<file path="src/rtl/uart_debug_loader_pkg.sv">
// Shared definitions for the UART debug loader: command bytes, response
// bytes, FSM state encoding and a small helper for single-byte responses.
package uart_debug_loader_pkg;

    // Host command bytes
    localparam logic [7:0] CMD_LOAD = 8'h4C;
    localparam logic [7:0] CMD_RUN  = 8'h52;
    localparam logic [7:0] CMD_STEP = 8'h53;
    localparam logic [7:0] CMD_HALT = 8'h48;
    localparam logic [7:0] CMD_PC   = 8'h50;

    // Response bytes
    localparam logic [7:0] RSP_ACK    = 8'h06;
    localparam logic [7:0] RSP_NAK    = 8'h15;
    localparam logic [7:0] RSP_HALTED = 8'h48;

    typedef enum logic [2:0] {
        ST_IDLE,
        ST_LEN0,
        ST_LEN1,
        ST_DATA,
        ST_WRITE,
        ST_RUN,
        ST_STEP,
        ST_RESP
    } state_e;

    // Pack a one-byte response into the 4-byte response buffer (byte 0 first).
    function automatic logic [31:0] rsp_byte(input logic [7:0] b);
        return {24'h000000, b};
    endfunction

endpackage

</file>
<file path="src/rtl/uart_debug_resp_tx.sv">
// Response transmitter: takes up to four bytes (byte 0 first) plus a count on
// a start pulse, pushes them into the TX FIFO one per cycle while it has room,
// then pulses tx_start/done in the cycle after the final push.
module uart_debug_resp_tx (
    input  logic        clk,
    input  logic        i_rst,
    input  logic        i_en,
    input  logic        i_start,
    input  logic [31:0] i_bytes,
    input  logic [2:0]  i_cnt,
    input  logic        i_tx_full,
    output logic        o_wr,
    output logic [7:0]  o_wdata,
    output logic        o_tx_start,
    output logic        o_done
);

    logic        busy_q, busy_d;
    logic [2:0]  rem_q, rem_d;
    logic [31:0] sh_q, sh_d;
    logic        fin_q, fin_d;

    // Pushes only happen while enabled and the FIFO has room; data is zero
    // whenever no push is in progress.
    assign o_wr       = i_en & busy_q & ~i_tx_full;
    assign o_wdata    = o_wr ? sh_q[7:0] : 8'h00;
    assign o_tx_start = i_en & fin_q;
    assign o_done     = i_en & fin_q;

    // Next-state: accept a new response when idle, shift out one byte per
    // successful push, and raise the finish flag after the last byte.
    always_comb begin
        busy_d = busy_q;
        rem_d  = rem_q;
        sh_d   = sh_q;
        fin_d  = fin_q;
        if (i_en) begin
            fin_d = 1'b0;
            if (busy_q) begin
                if (!i_tx_full) begin
                    sh_d  = {8'h00, sh_q[31:8]};
                    rem_d = rem_q - 3'd1;
                    if (rem_q == 3'd1) begin
                        busy_d = 1'b0;
                        fin_d  = 1'b1;
                    end
                end
            end else if (i_start) begin
                sh_d  = i_bytes;
                rem_d = i_cnt;
                if (i_cnt == 3'd0) begin
                    fin_d = 1'b1;
                end else begin
                    busy_d = 1'b1;
                end
            end
        end
    end

    // State registers
    always_ff @(posedge clk or negedge i_rst) begin
        if (!i_rst) begin
            busy_q <= 1'b0;
            rem_q  <= 3'd0;
            sh_q   <= 32'h0;
            fin_q  <= 1'b0;
        end else begin
            busy_q <= busy_d;
            rem_q  <= rem_d;
            sh_q   <= sh_d;
            fin_q  <= fin_d;
        end
    end

endmodule

</file>
<file path="src/rtl/uart_debug_loader.sv">
// Host-side debug loader between the UART FIFOs and the CPU subsystem.
// Decodes command bytes, streams a program image into instruction memory,
// gates the CPU enable for run/step/halt and returns status/PC bytes.
// Optional build macro: LOADER_TIMEOUT_EN adds an inter-byte timeout during
// a load (abort with NAK after TIMEOUT_CYCLES idle cycles).
module uart_debug_loader
    import uart_debug_loader_pkg::*;
#(
    parameter int NB_INSTRUCTION  = 32,
    parameter int IMEM_ADDR_WIDTH = 10,
    parameter int NB_PC           = 32,
    parameter int NB_UART_DATA    = 8,
    parameter int TIMEOUT_CYCLES  = 5_000_000
) (
    input  logic                       clk,
    input  logic                       i_rst,
    input  logic                       i_en,
    input  logic [NB_UART_DATA-1:0]    i_uart_rx_data,
    input  logic                       i_uart_rx_empty,
    output logic                       o_uart_rd,
    output logic [NB_UART_DATA-1:0]    o_uart_wdata,
    output logic                       o_uart_wr,
    input  logic                       i_uart_tx_full,
    output logic                       o_uart_tx_start,
    output logic                       o_imem_we,
    output logic [IMEM_ADDR_WIDTH-1:0] o_imem_addr,
    output logic [NB_INSTRUCTION-1:0]  o_imem_wdata,
    output logic                       o_cpu_en,
    output logic                       o_cpu_rst,
    input  logic                       i_cpu_halt,
    input  logic [NB_PC-1:0]           i_cpu_pc
);

    state_e                     state_q, state_d;
    logic [7:0]                 len_lo_q, len_lo_d;
    logic [15:0]                words_left_q, words_left_d;
    logic [IMEM_ADDR_WIDTH-1:0] addr_q, addr_d;
    logic [31:0]                word_q, word_d;
    logic [1:0]                 bcnt_q, bcnt_d;
    logic [31:0]                rsp_bytes_q, rsp_bytes_d;
    logic [2:0]                 rsp_cnt_q, rsp_cnt_d;
    logic                       rsp_start_q, rsp_start_d;
    logic                       ret_run_q, ret_run_d;
    logic                       cpu_rst_q, cpu_rst_d;

    logic                       rsp_go;
    logic [31:0]                rsp_word;
    logic [2:0]                 rsp_n;
    logic                       rx_state;
    logic                       take;
    logic [7:0]                 rx_byte;
    logic [7:0]                 tx_wdata;
    logic                       tx_done;

`ifdef LOADER_TIMEOUT_EN
    localparam int TO_W = $clog2(TIMEOUT_CYCLES);
    logic [TO_W-1:0] to_cnt_q, to_cnt_d;
`else
    logic unused_timeout;
    assign unused_timeout = (TIMEOUT_CYCLES != 0);
`endif

    assign rx_byte  = i_uart_rx_data[7:0];
    assign rx_state = (state_q == ST_IDLE) || (state_q == ST_LEN0) ||
                      (state_q == ST_LEN1) || (state_q == ST_DATA) ||
                      (state_q == ST_RUN);
    // A byte is popped and sampled in the same cycle; reset keeps it quiet.
    assign take      = i_rst & i_en & ~i_uart_rx_empty & rx_state;
    assign o_uart_rd = take;

    assign o_imem_we    = i_en & (state_q == ST_WRITE);
    assign o_imem_addr  = o_imem_we ? addr_q : '0;
    assign o_imem_wdata = o_imem_we ? NB_INSTRUCTION'(word_q) : '0;
    assign o_cpu_en     = i_en & ((state_q == ST_RUN) || (state_q == ST_STEP));
    assign o_cpu_rst    = i_en & cpu_rst_q;
    assign o_uart_wdata = NB_UART_DATA'(tx_wdata);

    // Next-state and datapath decode for the command FSM
    always_comb begin
        state_d      = state_q;
        len_lo_d     = len_lo_q;
        words_left_d = words_left_q;
        addr_d       = addr_q;
        word_d       = word_q;
        bcnt_d       = bcnt_q;
        rsp_bytes_d  = rsp_bytes_q;
        rsp_cnt_d    = rsp_cnt_q;
        rsp_start_d  = rsp_start_q & ~i_en;
        cpu_rst_d    = cpu_rst_q & ~i_en;
        ret_run_d    = ret_run_q;
        rsp_go       = 1'b0;
        rsp_word     = 32'h0;
        rsp_n        = 3'd0;
`ifdef LOADER_TIMEOUT_EN
        to_cnt_d     = to_cnt_q;
`endif
        if (i_en) begin
            case (state_q)
                ST_IDLE: begin
                    if (take) begin
                        rsp_go   = 1'b1;
                        rsp_n    = 3'd1;
                        case (rx_byte)
                            CMD_LOAD: begin
                                rsp_go  = 1'b0;
                                state_d = ST_LEN0;
                            end
                            CMD_RUN: begin
                                rsp_word  = rsp_byte(RSP_ACK);
                                ret_run_d = 1'b1;
                            end
                            CMD_STEP: begin
                                rsp_go  = 1'b0;
                                state_d = ST_STEP;
                            end
                            CMD_HALT: rsp_word = rsp_byte(RSP_ACK);
                            CMD_PC: begin
                                rsp_word = i_cpu_pc[31:0];
                                rsp_n    = 3'd4;
                            end
                            default:  rsp_word = rsp_byte(RSP_NAK);
                        endcase
                    end
                end
                ST_LEN0: begin
                    if (take) begin
                        len_lo_d = rx_byte;
                        state_d  = ST_LEN1;
                    end
                end
                ST_LEN1: begin
                    if (take) begin
                        if ({rx_byte, len_lo_q} == 16'h0000) begin
                            rsp_go   = 1'b1;
                            rsp_word = rsp_byte(RSP_ACK);
                            rsp_n    = 3'd1;
                        end else begin
                            words_left_d = {rx_byte, len_lo_q};
                            addr_d       = '0;
                            bcnt_d       = 2'd0;
                            state_d      = ST_DATA;
                        end
                    end
                end
                ST_DATA: begin
                    if (take) begin
                        // Bytes arrive LSB first, so shift in from the top.
                        word_d = {rx_byte, word_q[31:8]};
                        bcnt_d = bcnt_q + 2'd1;
                        if (bcnt_q == 2'd3) begin
                            state_d = ST_WRITE;
                        end
                    end
                end
                ST_WRITE: begin
                    addr_d       = addr_q + 1'b1;
                    words_left_d = words_left_q - 16'd1;
                    if (words_left_q == 16'd1) begin
                        cpu_rst_d = 1'b1;
                        rsp_go    = 1'b1;
                        rsp_word  = rsp_byte(RSP_ACK);
                        rsp_n     = 3'd1;
                    end else begin
                        state_d = ST_DATA;
                    end
                end
                ST_RUN: begin
                    // Halt wins over a simultaneous halt byte; the byte is
                    // still popped, so only one response goes out.
                    if (i_cpu_halt) begin
                        rsp_go   = 1'b1;
                        rsp_word = rsp_byte(RSP_HALTED);
                        rsp_n    = 3'd1;
                    end else if (take && (rx_byte == CMD_HALT)) begin
                        rsp_go   = 1'b1;
                        rsp_word = rsp_byte(RSP_ACK);
                        rsp_n    = 3'd1;
                    end
                end
                ST_STEP: begin
                    rsp_go   = 1'b1;
                    rsp_word = rsp_byte(RSP_ACK);
                    rsp_n    = 3'd1;
                end
                ST_RESP: begin
                    if (tx_done) begin
                        state_d   = ret_run_q ? ST_RUN : ST_IDLE;
                        ret_run_d = 1'b0;
                    end
                end
                default: state_d = ST_IDLE;
            endcase
`ifdef LOADER_TIMEOUT_EN
            if ((state_q == ST_LEN0) || (state_q == ST_LEN1) || (state_q == ST_DATA)) begin
                if (take) begin
                    to_cnt_d = '0;
                end else if (to_cnt_q == TO_W'(TIMEOUT_CYCLES - 1)) begin
                    to_cnt_d = '0;
                    rsp_go   = 1'b1;
                    rsp_word = rsp_byte(RSP_NAK);
                    rsp_n    = 3'd1;
                end else begin
                    to_cnt_d = to_cnt_q + TO_W'(1);
                end
            end else begin
                to_cnt_d = '0;
            end
`endif
        end
        if (rsp_go) begin
            state_d     = ST_RESP;
            rsp_start_d = 1'b1;
            rsp_bytes_d = rsp_word;
            rsp_cnt_d   = rsp_n;
        end
    end

    // State and datapath registers
    always_ff @(posedge clk or negedge i_rst) begin
        if (!i_rst) begin
            state_q      <= ST_IDLE;
            len_lo_q     <= 8'h00;
            words_left_q <= 16'h0000;
            addr_q       <= '0;
            word_q       <= 32'h0;
            bcnt_q       <= 2'd0;
            rsp_bytes_q  <= 32'h0;
            rsp_cnt_q    <= 3'd0;
            rsp_start_q  <= 1'b0;
            ret_run_q    <= 1'b0;
            cpu_rst_q    <= 1'b0;
        end else begin
            state_q      <= state_d;
            len_lo_q     <= len_lo_d;
            words_left_q <= words_left_d;
            addr_q       <= addr_d;
            word_q       <= word_d;
            bcnt_q       <= bcnt_d;
            rsp_bytes_q  <= rsp_bytes_d;
            rsp_cnt_q    <= rsp_cnt_d;
            rsp_start_q  <= rsp_start_d;
            ret_run_q    <= ret_run_d;
            cpu_rst_q    <= cpu_rst_d;
        end
    end

`ifdef LOADER_TIMEOUT_EN
    // Inter-byte idle counter for loads
    always_ff @(posedge clk or negedge i_rst) begin
        if (!i_rst) begin
            to_cnt_q <= '0;
        end else begin
            to_cnt_q <= to_cnt_d;
        end
    end
`endif

    uart_debug_resp_tx u_resp_tx (
        .clk        (clk),
        .i_rst      (i_rst),
        .i_en       (i_en),
        .i_start    (rsp_start_q),
        .i_bytes    (rsp_bytes_q),
        .i_cnt      (rsp_cnt_q),
        .i_tx_full  (i_uart_tx_full),
        .o_wr       (o_uart_wr),
        .o_wdata    (tx_wdata),
        .o_tx_start (o_uart_tx_start),
        .o_done     (tx_done)
    );

endmodule

</file>
<file path="config.mk">
export PLATFORM = ihp-sg13g2
export DESIGN_NAME = uart_debug_loader
export DESIGN_NICKNAME = d
export VERILOG_FILES = /design/src/rtl/uart_debug_loader_pkg.sv /design/src/rtl/uart_debug_resp_tx.sv /design/src/rtl/uart_debug_loader.sv
export SDC_FILE = /design/constraint.sdc
export NUM_CORES = 1
export LEC_CHECK = 0
export BUFFER_PORTS_ARGS = -buffer_cell sg13g2_buf_2
export CORE_ASPECT_RATIO = 1.4
export CORE_MARGIN = 20
export CORE_UTILIZATION = 45
export CTS_BUF_LIST = sg13g2_buf_16
export DETAILED_ROUTE_END_ITERATION = 6
export MAX_ROUTING_LAYER = Metal4
export PLACE_DENSITY = 0.66
export SYNTH_ARGS = -nofsm -noshare
export SYNTH_HDL_FRONTEND = slang
export SYNTH_HIERARCHICAL = 1
export SYNTH_SLANG_ARGS = --single-unit
</file>
<file path="constraint.sdc">
create_clock -name clk -period 1.55 [get_ports clk]
set_input_delay 0.155 -clock clk [delete_from_list [all_inputs] [get_ports clk]]
set_output_delay 0.155 -clock clk [all_outputs]
set_load 0.02 [all_outputs]
</file>
==> results of run 1 <==
## cells by family after synthesis
logic type      synth area share
flops                      0.519
simple gates               0.193
compound gates             0.140
buf+inv                   0.0878
other cells             0.000530
xor+xnor                 0.00106
mux                       0.0586
## cell usage in the layout, fill, tap and decap left out, types with 5 or more instances in the layout
cell and n:
nand4_1 11, buf_16 49, nor2_1 32, mux2_1 42, nor3_1 16, a21oi_1 58
nand3_1 18, nand2_1 96, nor4_1 5, a22oi_1 13, dfrbpq_1 143, and2_1 88
a21o_1 9, o21ai_1 118, buf_4 5, buf_8 10, buf_1 102, buf_2 117
inv_1 56
## worst max-delay path, cell delays in order (launching register included)
cell      delay (ns)
dfrbpq_1        0.18
nor3_1          0.21
nand4_1         0.23
o21ai_1         0.17
a221oi_1        0.10
a21oi_2         0.12
buf_4           0.14
buf_1           0.13
o21ai_1         0.08
## routing by layer
| metal | up-vias | routed length [um] | global-route usage |
|---|---|---|---|
| Metal5 | - | 0 | - |
| Metal4 | 0 | 729 | 0 |
| Metal3 | 128 | 10900 | 0.111 |
| Metal2 | 2863 | 16000 | 0.222 |
| Metal1 | 3288 | - | - |
## sequential cells by signal, indices dropped and copies added, names as in the netlist
name	flops
addr_q	10
bcnt_q	2
cpu_rst_q	1
len_lo_q	8
ret_run_q	1
rsp_bytes_q	32
rsp_cnt_q	2
rsp_start_q	1
state_q	3
u_resp_tx/busy_q	1
u_resp_tx/fin_q	1
u_resp_tx/rem_q	3
u_resp_tx/sh_q	32
word_q	32
words_left_q	16
## worst max-delay path by stage
stage / from / to / slack, ns
CTS: state_q[2]$_DFFE_PN0P_ / o_imem_wdata[5] / 0.004
floorplan: i_en / rsp_cnt_q[0]$_DFFE_PN0P_ / 0.22
detailed placement: i_rst / u_resp_tx/sh_q[5]$_DFFE_PN0P_ / -0.02
global placement: state_q[2]$_DFFE_PN0P_ / o_imem_wdata[7] / 0.03
global route: words_left_q[3]$_DFFE_PN0P_ / rsp_bytes_q[6]$_DFFE_PN0P_ / -0.02
finish: words_left_q[12]$_DFFE_PN0P_ / rsp_bytes_q[7]$_DFFE_PN0P_ / 0.08
## per-stage QoR
step / utilization / setup TNS (ns) / cells / hold slack, ns
after floorplan: - / 0 / 801 / 0.251
after global placement: 0.500 / 0 / 963 / 0.271
after detailed placement: 0.500 / -0.160 / 963 / 0.275
after CTS: 0.580 / 0 / 1029 / 0.00105
after global routing: 0.584 / -0.0230 / 1037 / 0.00233
final: 0.584 / 0 / 1037 / 0.0276
## final cells by class
class	instances	share of cell area
multi-input cells	548	0.314
flip-flops and latches	145	0.414
clock buffers	49	0.129
tie cells	2	0.000845
inverters	43	0.0138
repair buffers	235	0.124
clock inverters	15	0.00475
## repair_timing
action	in CTS	in global routing
hold buffers	0	1
gates resized for setup	10	5
setup buffers	2	7
endpoints found under the setup margin	42	61
pin swaps	1	3
hold endpoints to repair	0	1
## power breakdown
part           total, mW  internal (mW)  switching (mW)
Combinational       2.18          0.963            1.22
Sequential          6.67           6.21           0.460
Clock               6.22           4.60            1.62
Total               15.1           11.8            3.29
==> results.txt, run 1 <==
Reg area -> 7110 sq um
Buffers on Ports -> 101
Largest net degree at the start of global routing -> 17
R2R depth -> 8
CP arrival -> 1.64 ns
Nets -> 1070
Worst-Margin Slew -> 0.454 ns
CP required -> 1.72 ns
Minimum clock period -> 1.47 ns
Vias/cell -> 6.05
Worst Hold Path EP -> rsp_bytes_q[13]$_DFFE_PN0P_
Slew Viols, Final -> 0
Worst Setup End Kind -> flip-flop
Clock slew seen by the registers of the worst setup and hold paths -> 0.02 ns
Power Total -> 15.1 mW
Die Wd -> 187 um
Pwr dens -> 877 nW/um^2
Static Leak -> 897 nW
RR Endpoint -> rsp_bytes_q[7]$_DFFE_PN0P_
Mapped Cells -> 800
Count leader, synth -> dfrbpq_1
CP startpoint kind -> flip-flop
Post-Syn Area -> 13700 sq um
# setup viols final -> 0
Synth Register Bits -> 145
Post-synthesis sequential area ratio -> 0.519
Initial antenna violation count -> 0
Post-synth top cells -> 145 x dfrbpq_1, 118 x o21ai_1, 97 x nand2_1
Htree depth -> 5
Final instance area -> 17200 sq um
Failing checks -> max-fanout violations
Row cnt -> 53
Total gr overflow -> 0
Worst skew pair latency -> 0.29 ns
Slew HR -> 0.819
Yosys Warn Count -> 4
Synth top area share -> 0.519
Starting Density -> 0.465
Number of diodes -> 0
Pre-CTS WS -> -0.0205 ns
Die span in y -> 246 um
Core Region -> 29400 sq um
Tcrit/Tclk final -> 0.948
DP HPWL -> 21.0 mm
Gpl congestion -> 0.640
FMAX -> 680 MHz
Mean Syn Cell Area -> 17.1 sq um
CP Max Fanout -> 8
Area grow syn2layout -> 25.5%
Pins over their fanout limit -> 1
DRT Wirelength -> 27.6 mm
Vias -> 6279
Post-synthesis cell type count -> 36
Clock Tree Buf Depth -> 3
Endpoints failing hold -> 0
Reg2reg setup slack -> 0.08 ns
DR WL/cell -> 26.6 um
Max cap viols -> 0
Area contributors post-synth -> dfrbpq_1 52%, o21ai_1 7.8%, and2_1 5.8%
Wire length of the first global-routing pass -> 42.8 mm
HP Class -> primary input to flip-flop
Main flop type after synthesis -> dfrbpq_1
Status -> finished with violations
Crit Path Class -> flip-flop to flip-flop
Share of cells above drive strength 1 -> 0.193
CTS Sinks -> 145
DRC Markers -> 0
Worst Hold Launch -> i_cpu_pc[13]
1st-pass router iterations -> 4
Clock root buffer master -> buf_16
Max VDD drop -> 16.0 mV
Vias in the first global route -> 6285
Tapcell count -> 0
Tot GR Track Use -> 0.111
Post-DRT Antenna Nets -> 0
Worst Clk Skew -> 0.00625 ns
TritonCTS clock tree -> done
Reg-to-Reg Start -> words_left_q[12]$_DFFE_PN0P_
Synth area leader -> dfrbpq_1
Fillcell total -> 1557
Area of the multi-input gates -> 5390 sq um
CTS buffer count -> 49
Final setup margin -> 0.0803 ns
Hold depth -> 3
Die area -> 46200 sq um
DR iter-0 viols -> 376
DP Area -> 14700 sq um
# IOs -> 102
No activity file was read; power rests on OpenSTA's default activity.
==> run 2: changes to the inputs <==
--- a/config.mk
+++ b/config.mk
@@ -15,5 +15,4 @@
 export PLACE_DENSITY = 0.66
 export SYNTH_ARGS = -nofsm -noshare
 export SYNTH_HDL_FRONTEND = slang
-export SYNTH_HIERARCHICAL = 1
 export SYNTH_SLANG_ARGS = --single-unit
==> run 2 against run 1 <==
  * The run still ends with max-fanout violations unresolved
  * Highest routed layer unchanged
  * Clock power is essentially flat
  * Fmax rose by 0.96%
  * Critical path depth unchanged
  * Worst hold slack improved by 0.0066 ns
  * Sequential cell count unchanged
  * Register-to-register slack better by 0.06 ns
  * Largest power group unchanged
  * Critical path type is now flip-flop to primary output
  * Critical endpoint is now o_imem_addr[7]
  * Sequential share of layout area fell by 1.2 points
  * Worst setup slack improved by 0.014 ns
  * Synthesized area decreased by 0.62%
  * Clock-buffer cell count did not move
  * Die area fell by 0.51%
==> results.txt, run 2 <==
Final setup margin -> 0.0943 ns (was 0.0803 ns)
Minimum clock period -> 1.46 ns (was 1.47 ns)
Final non-filler cell total -> 1063 (was 1037)
Mapped Cells -> 812 (was 800)
Area grow syn2layout -> 30.1% (was 25.5%)
Worst Hold Path EP -> rsp_bytes_q[30]$_DFFE_PN0P_ (was rsp_bytes_q[13]$_DFFE_PN0P_)
CP startpoint kind -> flip-flop (unchanged)
Total gr overflow -> 0 (unchanged)
Static Leak -> 870 nW (was 897 nW)
Pins over their fanout limit -> 1 (unchanged)
Status -> finished with violations (unchanged)
Hold WS -> 0.0343 ns (was 0.0276 ns)
Row cnt -> 53 (unchanged)
Post-route Metal2 wirelength -> 15.7 mm (was 16.0 mm)
HP Class -> primary input to flip-flop (unchanged)
Synth area leader -> dfrbpq_1 (unchanged)
Pre-CTS WS -> -0.0155 ns (was -0.0205 ns)
CP Max Fanout -> 8 (unchanged)
Worst Hold Launch -> i_cpu_pc[30] (was i_cpu_pc[13])
Largest stage delay on the critical path -> 0.23 ns (about the same)
Commonest non-fill, non-tap cells in the layout -> 142 x dfrbpq_1, 116 x buf_2, 112 x o21ai_1 (was 143 x dfrbpq_1, 118 x o21ai_1, 117 x buf_2)
Slowest CP cell -> dfrbpq_2 (was nand4_1)
Max VDD drop -> 8.59 mV (was 16.0 mV)
Metal3 wire length -> 11.1 mm (was 10.9 mm)
DR iter-0 viols -> 380 (was 376)
Worst skew pair latency -> 0.29 ns (about the same)
Nets -> 1096 (was 1070)
Endpoints failing hold -> 0 (unchanged)
Reg area -> 7110 sq um (about the same)
Setup crit start -> state_q[2]$_DFFE_PN0P_ (was words_left_q[12]$_DFFE_PN0P_)
Largest family of logic cells by synthesized area -> simple AND/OR/NAND/NOR gates (unchanged)
Die area -> 45900 sq um (was 46200 sq um)
Pwr dens -> 929 nW/um^2 (was 877 nW/um^2)
Clock slew seen by the registers of the worst setup and hold paths -> 0.02 ns (about the same)
Worst-Margin Slew -> 0.374 ns (was 0.454 ns)
Area of the multi-input gates -> 5560 sq um (was 5390 sq um)
Simple-Gate Fraction of Synth Area -> 0.199 (was 0.193)
Post-synth top cells -> 145 x dfrbpq_1, 112 x o21ai_1, 98 x nand2_1 (was 145 x dfrbpq_1, 118 x o21ai_1, 97 x nand2_1)
Failing checks -> max-fanout violations (unchanged)
# setup viols final -> 0 (unchanged)
Final instance area -> 17700 sq um (was 17200 sq um)
DRT Wirelength -> 28.6 mm (was 27.6 mm)
# IOs -> 102 (unchanged)
Vias in the first global route -> 6535 (was 6285)
Slew Viols, Final -> 0 (unchanged)
Clock root buffer master -> buf_16 (unchanged)
Clock Tree Buf Depth -> 3 (unchanged)
Hold depth -> 3 (unchanged)
Largest net degree at the start of global routing -> 17 (unchanged)
Largest regs -> rsp_bytes_q x32, u_resp_tx.sh_q x32, word_q x32 (was rsp_bytes_q x32, u_resp_tx/sh_q x32, word_q x32)
Syn Nets -> 858
Psw -> 3.67 mW (was 3.29 mW)
Number of diodes -> 0 (unchanged)
Crit path cell chain -> buf_8, nand2_2, nor2_2, buf_8, buf_8, buf_1, and2_1, buf_2 (was nor3_1, nand4_1, o21ai_1, a221oi_1, a21oi_2, buf_4, buf_1, o21ai_1)
Worst Path Buf+Inv -> 5 (was 2)
CTS buffer count -> 49 (unchanged)
Wire length of the first global-routing pass -> 44.1 mm (was 42.8 mm)
DP Area -> 15000 sq um (was 14700 sq um)
R2R depth -> 9 (was 8)
Core Region -> 29300 sq um (was 29400 sq um)
CP arrival -> 1.30 ns (was 1.64 ns)
Yosys Warn Count -> 1 (was 4)
FMAX -> 687 MHz (was 680 MHz)
Leading cell type in the layout, fill and taps excluded -> dfrbpq_1 (unchanged)
Buffers on Ports -> 101 (unchanged)
Worst Setup End Kind -> primary output (was flip-flop)
CP delay by family, top -> buffers and inverters (was compound AO/OA/AOI/OAI gates)
Tapcell count -> 0 (unchanged)
1st-pass router iterations -> 5 (was 4)
Starting Density -> 0.464 (was 0.465)
Mean Syn Cell Area -> 16.7 sq um (was 17.1 sq um)
Die Wd -> 187 um (about the same)
CP required -> 1.39 ns (was 1.72 ns)
Max cap viols -> 0 (unchanged)
Compound-cell area share of the yosys netlist -> 0.130 (was 0.140)
CTS Sinks -> 145 (unchanged)
DR WL/cell -> 26.9 um (was 26.6 um)
Vias -> 6458 (was 6279)
Initial antenna violation count -> 0 (unchanged)
Count leader, synth -> dfrbpq_1 (unchanged)
Reg-to-Reg Start -> state_q[2]$_DFFE_PN0P_ (was words_left_q[12]$_DFFE_PN0P_)
Int Pwr -> 12.8 mW (was 11.8 mW)
Tot GR Track Use -> 0.115 (was 0.111)
Main flop type after synthesis -> dfrbpq_1 (unchanged)
Die span in y -> 246 um (about the same)
Tcrit/Tclk final -> 0.939 (was 0.948)
Clock power frac -> 0.378 (was 0.413)
Power Total -> 16.4 mW (was 15.1 mW)
XOR/XNOR share of the synthesized area -> 0.00107 (was 0.00106)
Gpl congestion -> 0.650 (was 0.640)
Htree depth -> 5 (unchanged)
Vias/cell -> 6.08 (was 6.05)
RR Endpoint -> rsp_bytes_q[23]$_DFFE_PN0P_ (was rsp_bytes_q[7]$_DFFE_PN0P_)
Placed insts -> 983 (was 963)
Post-synthesis cell type count -> 33 (was 36)
Post-DRT Antenna Nets -> 0 (unchanged)
DRC Markers -> 0 (unchanged)
Post-CTS Setup Repair Bufs -> 0 (was 2)
Fillcell total -> 1510 (was 1557)
Cell with the most instances on the worst path -> buf_8 (was o21ai_1)
DP HPWL -> 21.9 mm (was 21.0 mm)
Mux cell area share after synthesis -> 0.0747 (was 0.0586)
Share of cells above drive strength 1 -> 0.187 (was 0.193)
Combinational power share -> 0.161 (was 0.145)
Synth top area share -> 0.522 (was 0.519)
RSZ-0062 raised after global routing -> false
Slew HR -> 0.851 (was 0.819)
Post-Syn Area -> 13600 sq um (was 13700 sq um)
Reg2reg setup slack -> 0.14 ns (was 0.08 ns)
Post-synthesis sequential area ratio -> 0.522 (was 0.519)
Highest metal used -> Metal4 (unchanged)
Crit Path Class -> flip-flop to primary output (was flip-flop to flip-flop)
Synth Register Bits -> 145 (unchanged)
Area contributors post-synth -> dfrbpq_1 52%, mux2_1 7.5%, o21ai_1 7.5% (was dfrbpq_1 52%, o21ai_1 7.8%, and2_1 5.8%)
TritonCTS clock tree -> done (unchanged)
Worst Clk Skew -> 0.00983 ns (was 0.00625 ns)
WL Metal4 -> 1.84 mm (was 729 um)
Sw frac -> 0.223 (was 0.219)
Seq pwr share -> 0.460 (was 0.443)
==> run 2: changes by cell type after synthesis, moves of 11 or more <==
cell	previous run	this run
inv_1	41	59
a21oi_1	58	45
and2_1	88	71
buf_1	22	35
mux2_1	42	56
nand3_1	18	29
==> run 2: cell type report <==
class                   count  share of cell area
flip-flops and latches    145               0.402
multi-input cells         549               0.315
repair buffers            246               0.135
clock buffers              49               0.126
inverters                  59              0.0182
clock inverters            15             0.00462
==> run 2: worst max-delay path by stage <==
stage,end,cells past startpoint
floorplan,rsp_bytes_q[2]$_DFFE_PN0P_,9
global placement,rsp_bytes_q[30]$_DFFE_PN0P_,9
detailed placement,rsp_bytes_q[23]$_DFFE_PN0P_,9
CTS,o_imem_addr[7],8
global route,o_imem_addr[3],7
finish,o_imem_addr[7],8
==> run 2: metal layers <==
layer / global-route usage / vias to the layer above
Metal1: - / 3366
Metal2: 0.219 / 2874
Metal4: 0.00974 / 0
Metal3: 0.115 / 218
Metal5: - / -
==> run 2: repair_timing <==
item	in CTS	in global routing
setup endpoints to repair	31	51
gates resized for setup	6	10
hold endpoints to repair	16	0
gates cloned	0	0
hold buffers	16	0
==> run 2: worst min-delay path, cell delays in order <==
cell and delay [ns]:
buf_2 0.06, nand2_1 0.03, o21ai_1 0.04
==> run 2: cell families (layout without fill, tap and decap cells) <==
family                 count (synthesis)  in the layout
AND/OR/NAND/NOR                      306            306
buffers and inverters                118            369
multiplexers                          56             56
flip-flops                           145            145
XOR/XNOR                               1              1
AO/OA/AOI/OAI                        186            186
==> run 2: metrics by stage <==
| step | utilization | setup TNS [ns] |
|---|---|---|
| floorplan | - | 0 |
| global placement | 0.513 | 0 |
| detailed placement | 0.513 | -0.0501 |
| CTS | 0.601 | 0 |
| global route | 0.603 | 0 |
| finish | 0.603 | 0 |
==> run 2: power groups by stage <==
stage	registers (mW)	logic [mW]	clock network [mW]
floorplan	7.29	1.93	0
global placement	7.56	2.53	0
detailed placement	7.57	2.56	0
CTS	7.55	2.63	6.26
global route	7.69	2.95	6.46
finish	7.56	2.65	6.22
==> run 3: changes to the inputs <==
--- a/config.mk
+++ b/config.mk
@@ -7,7 +7,7 @@
 export LEC_CHECK = 0
 export BUFFER_PORTS_ARGS = -buffer_cell sg13g2_buf_2
 export CORE_ASPECT_RATIO = 1.4
-export CORE_MARGIN = 20
+export CORE_MARGIN = 25
 export CORE_UTILIZATION = 45
 export CTS_BUF_LIST = sg13g2_buf_16
 export DETAILED_ROUTE_END_ITERATION = 6
==> run 3 against run 2 <==
  * The run still ends with max-fanout violations unresolved
  * Clock skew fell by 0.0022 ns
  * Global-route usage fell by 0.80 points
  * Utilization fell by 1.4 points
  * Sequential share of layout area rose by 0.17 points
  * Clock power barely moved
  * Worst hold slack got worse by 0.0018 ns
  * Combinational power barely moved
  * Register-to-register slack got worse by 0.04 ns
  * Cell area fell by 0.43%
  * Routed wire length rose by 1.5%
  * Cell count rose by 0.28%
==> results.txt, run 3 (synthesis gave the netlist of run 2 again) <==
Status -> finished with violations (unchanged)
Failing checks -> max-fanout violations (unchanged)
HP Class -> primary input to flip-flop (unchanged)
Minimum clock period -> 1.45 ns (was 1.46 ns)
DR iter-0 viols -> 403 (was 380)
Clock slew seen by the registers of the worst setup and hold paths -> 0.02 ns (about the same)
CP arrival -> 1.61 ns (was 1.30 ns)
Tapcell count -> 0 (unchanged)
TritonCTS clock tree -> done (unchanged)
Largest net degree at the start of global routing -> 17 (unchanged)
DRC Markers -> 0 (unchanged)
FMAX -> 688 MHz (was 687 MHz)
CP startpoint kind -> flip-flop (unchanged)
Combinational power share -> 0.160 (was 0.161)
Initial antenna violation count -> 0 (unchanged)
Max cap viols -> 0 (unchanged)
Slew HR -> 0.895 (was 0.851)
Worst Clk Skew -> 0.00767 ns (was 0.00983 ns)
Psw -> 3.65 mW (was 3.67 mW)
Die Wd -> 197 um (was 187 um)
Clock Tree Buf Depth -> 3 (unchanged)
Final TNS setup -> 0 ns (unchanged)
Core Region -> 29900 sq um (was 29300 sq um)
CP required -> 1.70 ns (was 1.39 ns)
Seq pwr share -> 0.460 (about the same)
Max VDD drop -> 7.60 mV (was 8.59 mV)
Worst skew pair latency -> 0.28 ns (was 0.29 ns)
# setup viols final -> 0 (unchanged)
Metal3 wire length -> 11.3 mm (was 11.1 mm)
Clock root buffer master -> buf_16 (unchanged)
Worst-Margin Slew -> 0.262 ns (was 0.374 ns)
CTS buffer count -> 49 (unchanged)
Endpoints failing hold -> 0 (unchanged)
Starting Density -> 0.455 (was 0.464)
Largest regs -> rsp_bytes_q x32, u_resp_tx.sh_q x32, word_q x32 (unchanged)
Worst Setup End Kind -> flip-flop (was primary output)
DP HPWL -> 21.9 mm (about the same)
Pwr dens -> 930 nW/um^2 (was 929 nW/um^2)
Vias -> 6438 (was 6458)
Commonest non-fill, non-tap cells in the layout -> 142 x dfrbpq_1, 115 x buf_2, 112 x o21ai_1 (was 142 x dfrbpq_1, 116 x buf_2, 112 x o21ai_1)
Vias/cell -> 6.04 (was 6.08)
DR WL/cell -> 27.2 um (was 26.9 um)
Slew Viols, Final -> 0 (unchanged)
CTS Sinks -> 145 (unchanged)
Tot GR Track Use -> 0.107 (was 0.115)
Tcrit/Tclk final -> 0.938 (was 0.939)
Nets -> 1099 (was 1096)
Gpl congestion -> 0.666 (was 0.650)
Vias in the first global route -> 6499 (was 6535)
Wire length of the first global-routing pass -> 44.7 mm (was 44.1 mm)
1st-pass router iterations -> 5 (unchanged)
Reg2reg setup slack -> 0.1 ns (was 0.14 ns)
Static Leak -> 910 nW (was 870 nW)
Share of cells above drive strength 1 -> 0.179 (was 0.187)
Power Total -> 16.4 mW (about the same)
Clock power frac -> 0.380 (was 0.378)
Int Pwr -> 12.7 mW (was 12.8 mW)
Post-DRT Antenna Nets -> 0 (unchanged)
Htree depth -> 5 (unchanged)
Final instance area -> 17600 sq um (was 17700 sq um)
WL Metal4 -> 1.45 mm (was 1.84 mm)
# IOs -> 102 (unchanged)
Pins over their fanout limit -> 1 (unchanged)
CP Max Fanout -> 8 (unchanged)
Leading cell type in the layout, fill and taps excluded -> dfrbpq_1 (unchanged)
Die area -> 50300 sq um (was 45900 sq um)
Number of diodes -> 0 (unchanged)
Buffers on Ports -> 101 (unchanged)
Crit Path Class -> flip-flop to flip-flop (was flip-flop to primary output)
Post-route Metal2 wirelength -> 16.2 mm (was 15.7 mm)
DRT Wirelength -> 29.0 mm (was 28.6 mm)
Row cnt -> 54 (was 53)
Sw frac -> 0.223 (about the same)
DP Area -> 15000 sq um (about the same)
Total gr overflow -> 0 (unchanged)
Die span in y -> 256 um (was 246 um)
Area grow syn2layout -> 29.5% (was 30.1%)
==> run 3: cell count changes in the layout (fill, tap and decap cells not counted) <==
cell,delta
buf_1,+10
buf_2,-1
buf_4,-1
buf_8,-4
dlygate4sd3_1,-1
nor2b_1,+1
nor2b_2,-1
nor4_1,+1
nor4_2,-1
==> run 3: worst paths after layout <==
kind	start	endpoint	cells past startpoint
setup reg to reg	state_q[0]$_DFFE_PN0P_	rsp_bytes_q[9]$_DFFE_PN0P_	9
setup / recovery	state_q[0]$_DFFE_PN0P_	rsp_bytes_q[9]$_DFFE_PN0P_	9
hold / removal	i_cpu_pc[11]	rsp_bytes_q[11]$_DFFE_PN0P_	3
hold reg to reg	u_resp_tx.sh_q[14]$_DFFE_PN0P_	u_resp_tx.sh_q[14]$_DFFE_PN0P_	2
max in group asynchronous	i_rst	u_resp_tx.sh_q[30]$_DFFE_PN0P_	5
min in group asynchronous	i_rst	u_resp_tx.sh_q[12]$_DFFE_PN0P_	2
==> run 3: critical path: stages (launching register included) <==
cell and delay, ns:
dfrbpq_2 0.22, buf_8 0.10, nor3_1 0.16, nand2_1 0.10, nor3_1 0.19, and3_1 0.20
buf_8 0.10, buf_2 0.14, nand2_1 0.08, o21ai_1 0.05
==> run 3: area by class of cell <==
| class | instances | area (sq um) |
|---|---|---|
| fillers | 1534 | 12300 |
| clock buffers | 49 | 2220 |
| clock inverters | 15 | 81.6 |
| repair buffers | 249 | 2330 |
| flip-flops and latches | 145 | 7110 |
| multi-input cells | 549 | 5550 |
| inverters | 59 | 321 |
==> run 3: through the flow <==
stage / instances / hold WS (ns) / setup slack, ns / util
3_5_place_dp: 985 / 0.275 / 0.0160 / 0.502
6_report: 1066 / 0.0325 / 0.0960 / 0.589
3_3_place_gp: 985 / 0.269 / 0.0370 / 0.502
5_1_grt: 1066 / 0.00521 / -0.00225 / 0.589
2_1_floorplan: 812 / 0.251 / 0.187 / -
4_1_cts: 1062 / 0.000311 / 0.0142 / 0.586
==> run 3: timing repair <==
action | CTS | global route
cloned | 0 | 0
endpoints found under the hold margin | 13 | 2
pin swaps | 0 | 1
setup buffers | 0 | 2
hold buffers | 13 | 2
gates resized for setup | 3 | 11
setup endpoints to repair | 16 | 61
==> run 3: routing by layer <==
layer | track usage | up-vias | share of wire
Metal1 | - | 3373 | -
Metal2 | 0.206 | 2899 | 0.56
Metal3 | 0.106 | 166 | 0.39
Metal4 | 0.00843 | 0 | 0.050
Metal5 | - | - | 0
==> run 3: power groups by stage <==
| stage | combinational (mW) | sequential [mW] | clock [mW] |
|---|---|---|---|
| 6_report | 2.62 | 7.53 | 6.23 |
| 3_3_place_gp | 2.48 | 7.53 | 0 |
| 5_1_grt | 2.92 | 7.65 | 6.46 |
| 3_5_place_dp | 2.51 | 7.54 | 0 |
| 4_1_cts | 2.57 | 7.52 | 6.27 |
| 2_1_floorplan | 1.93 | 7.29 | 0 |
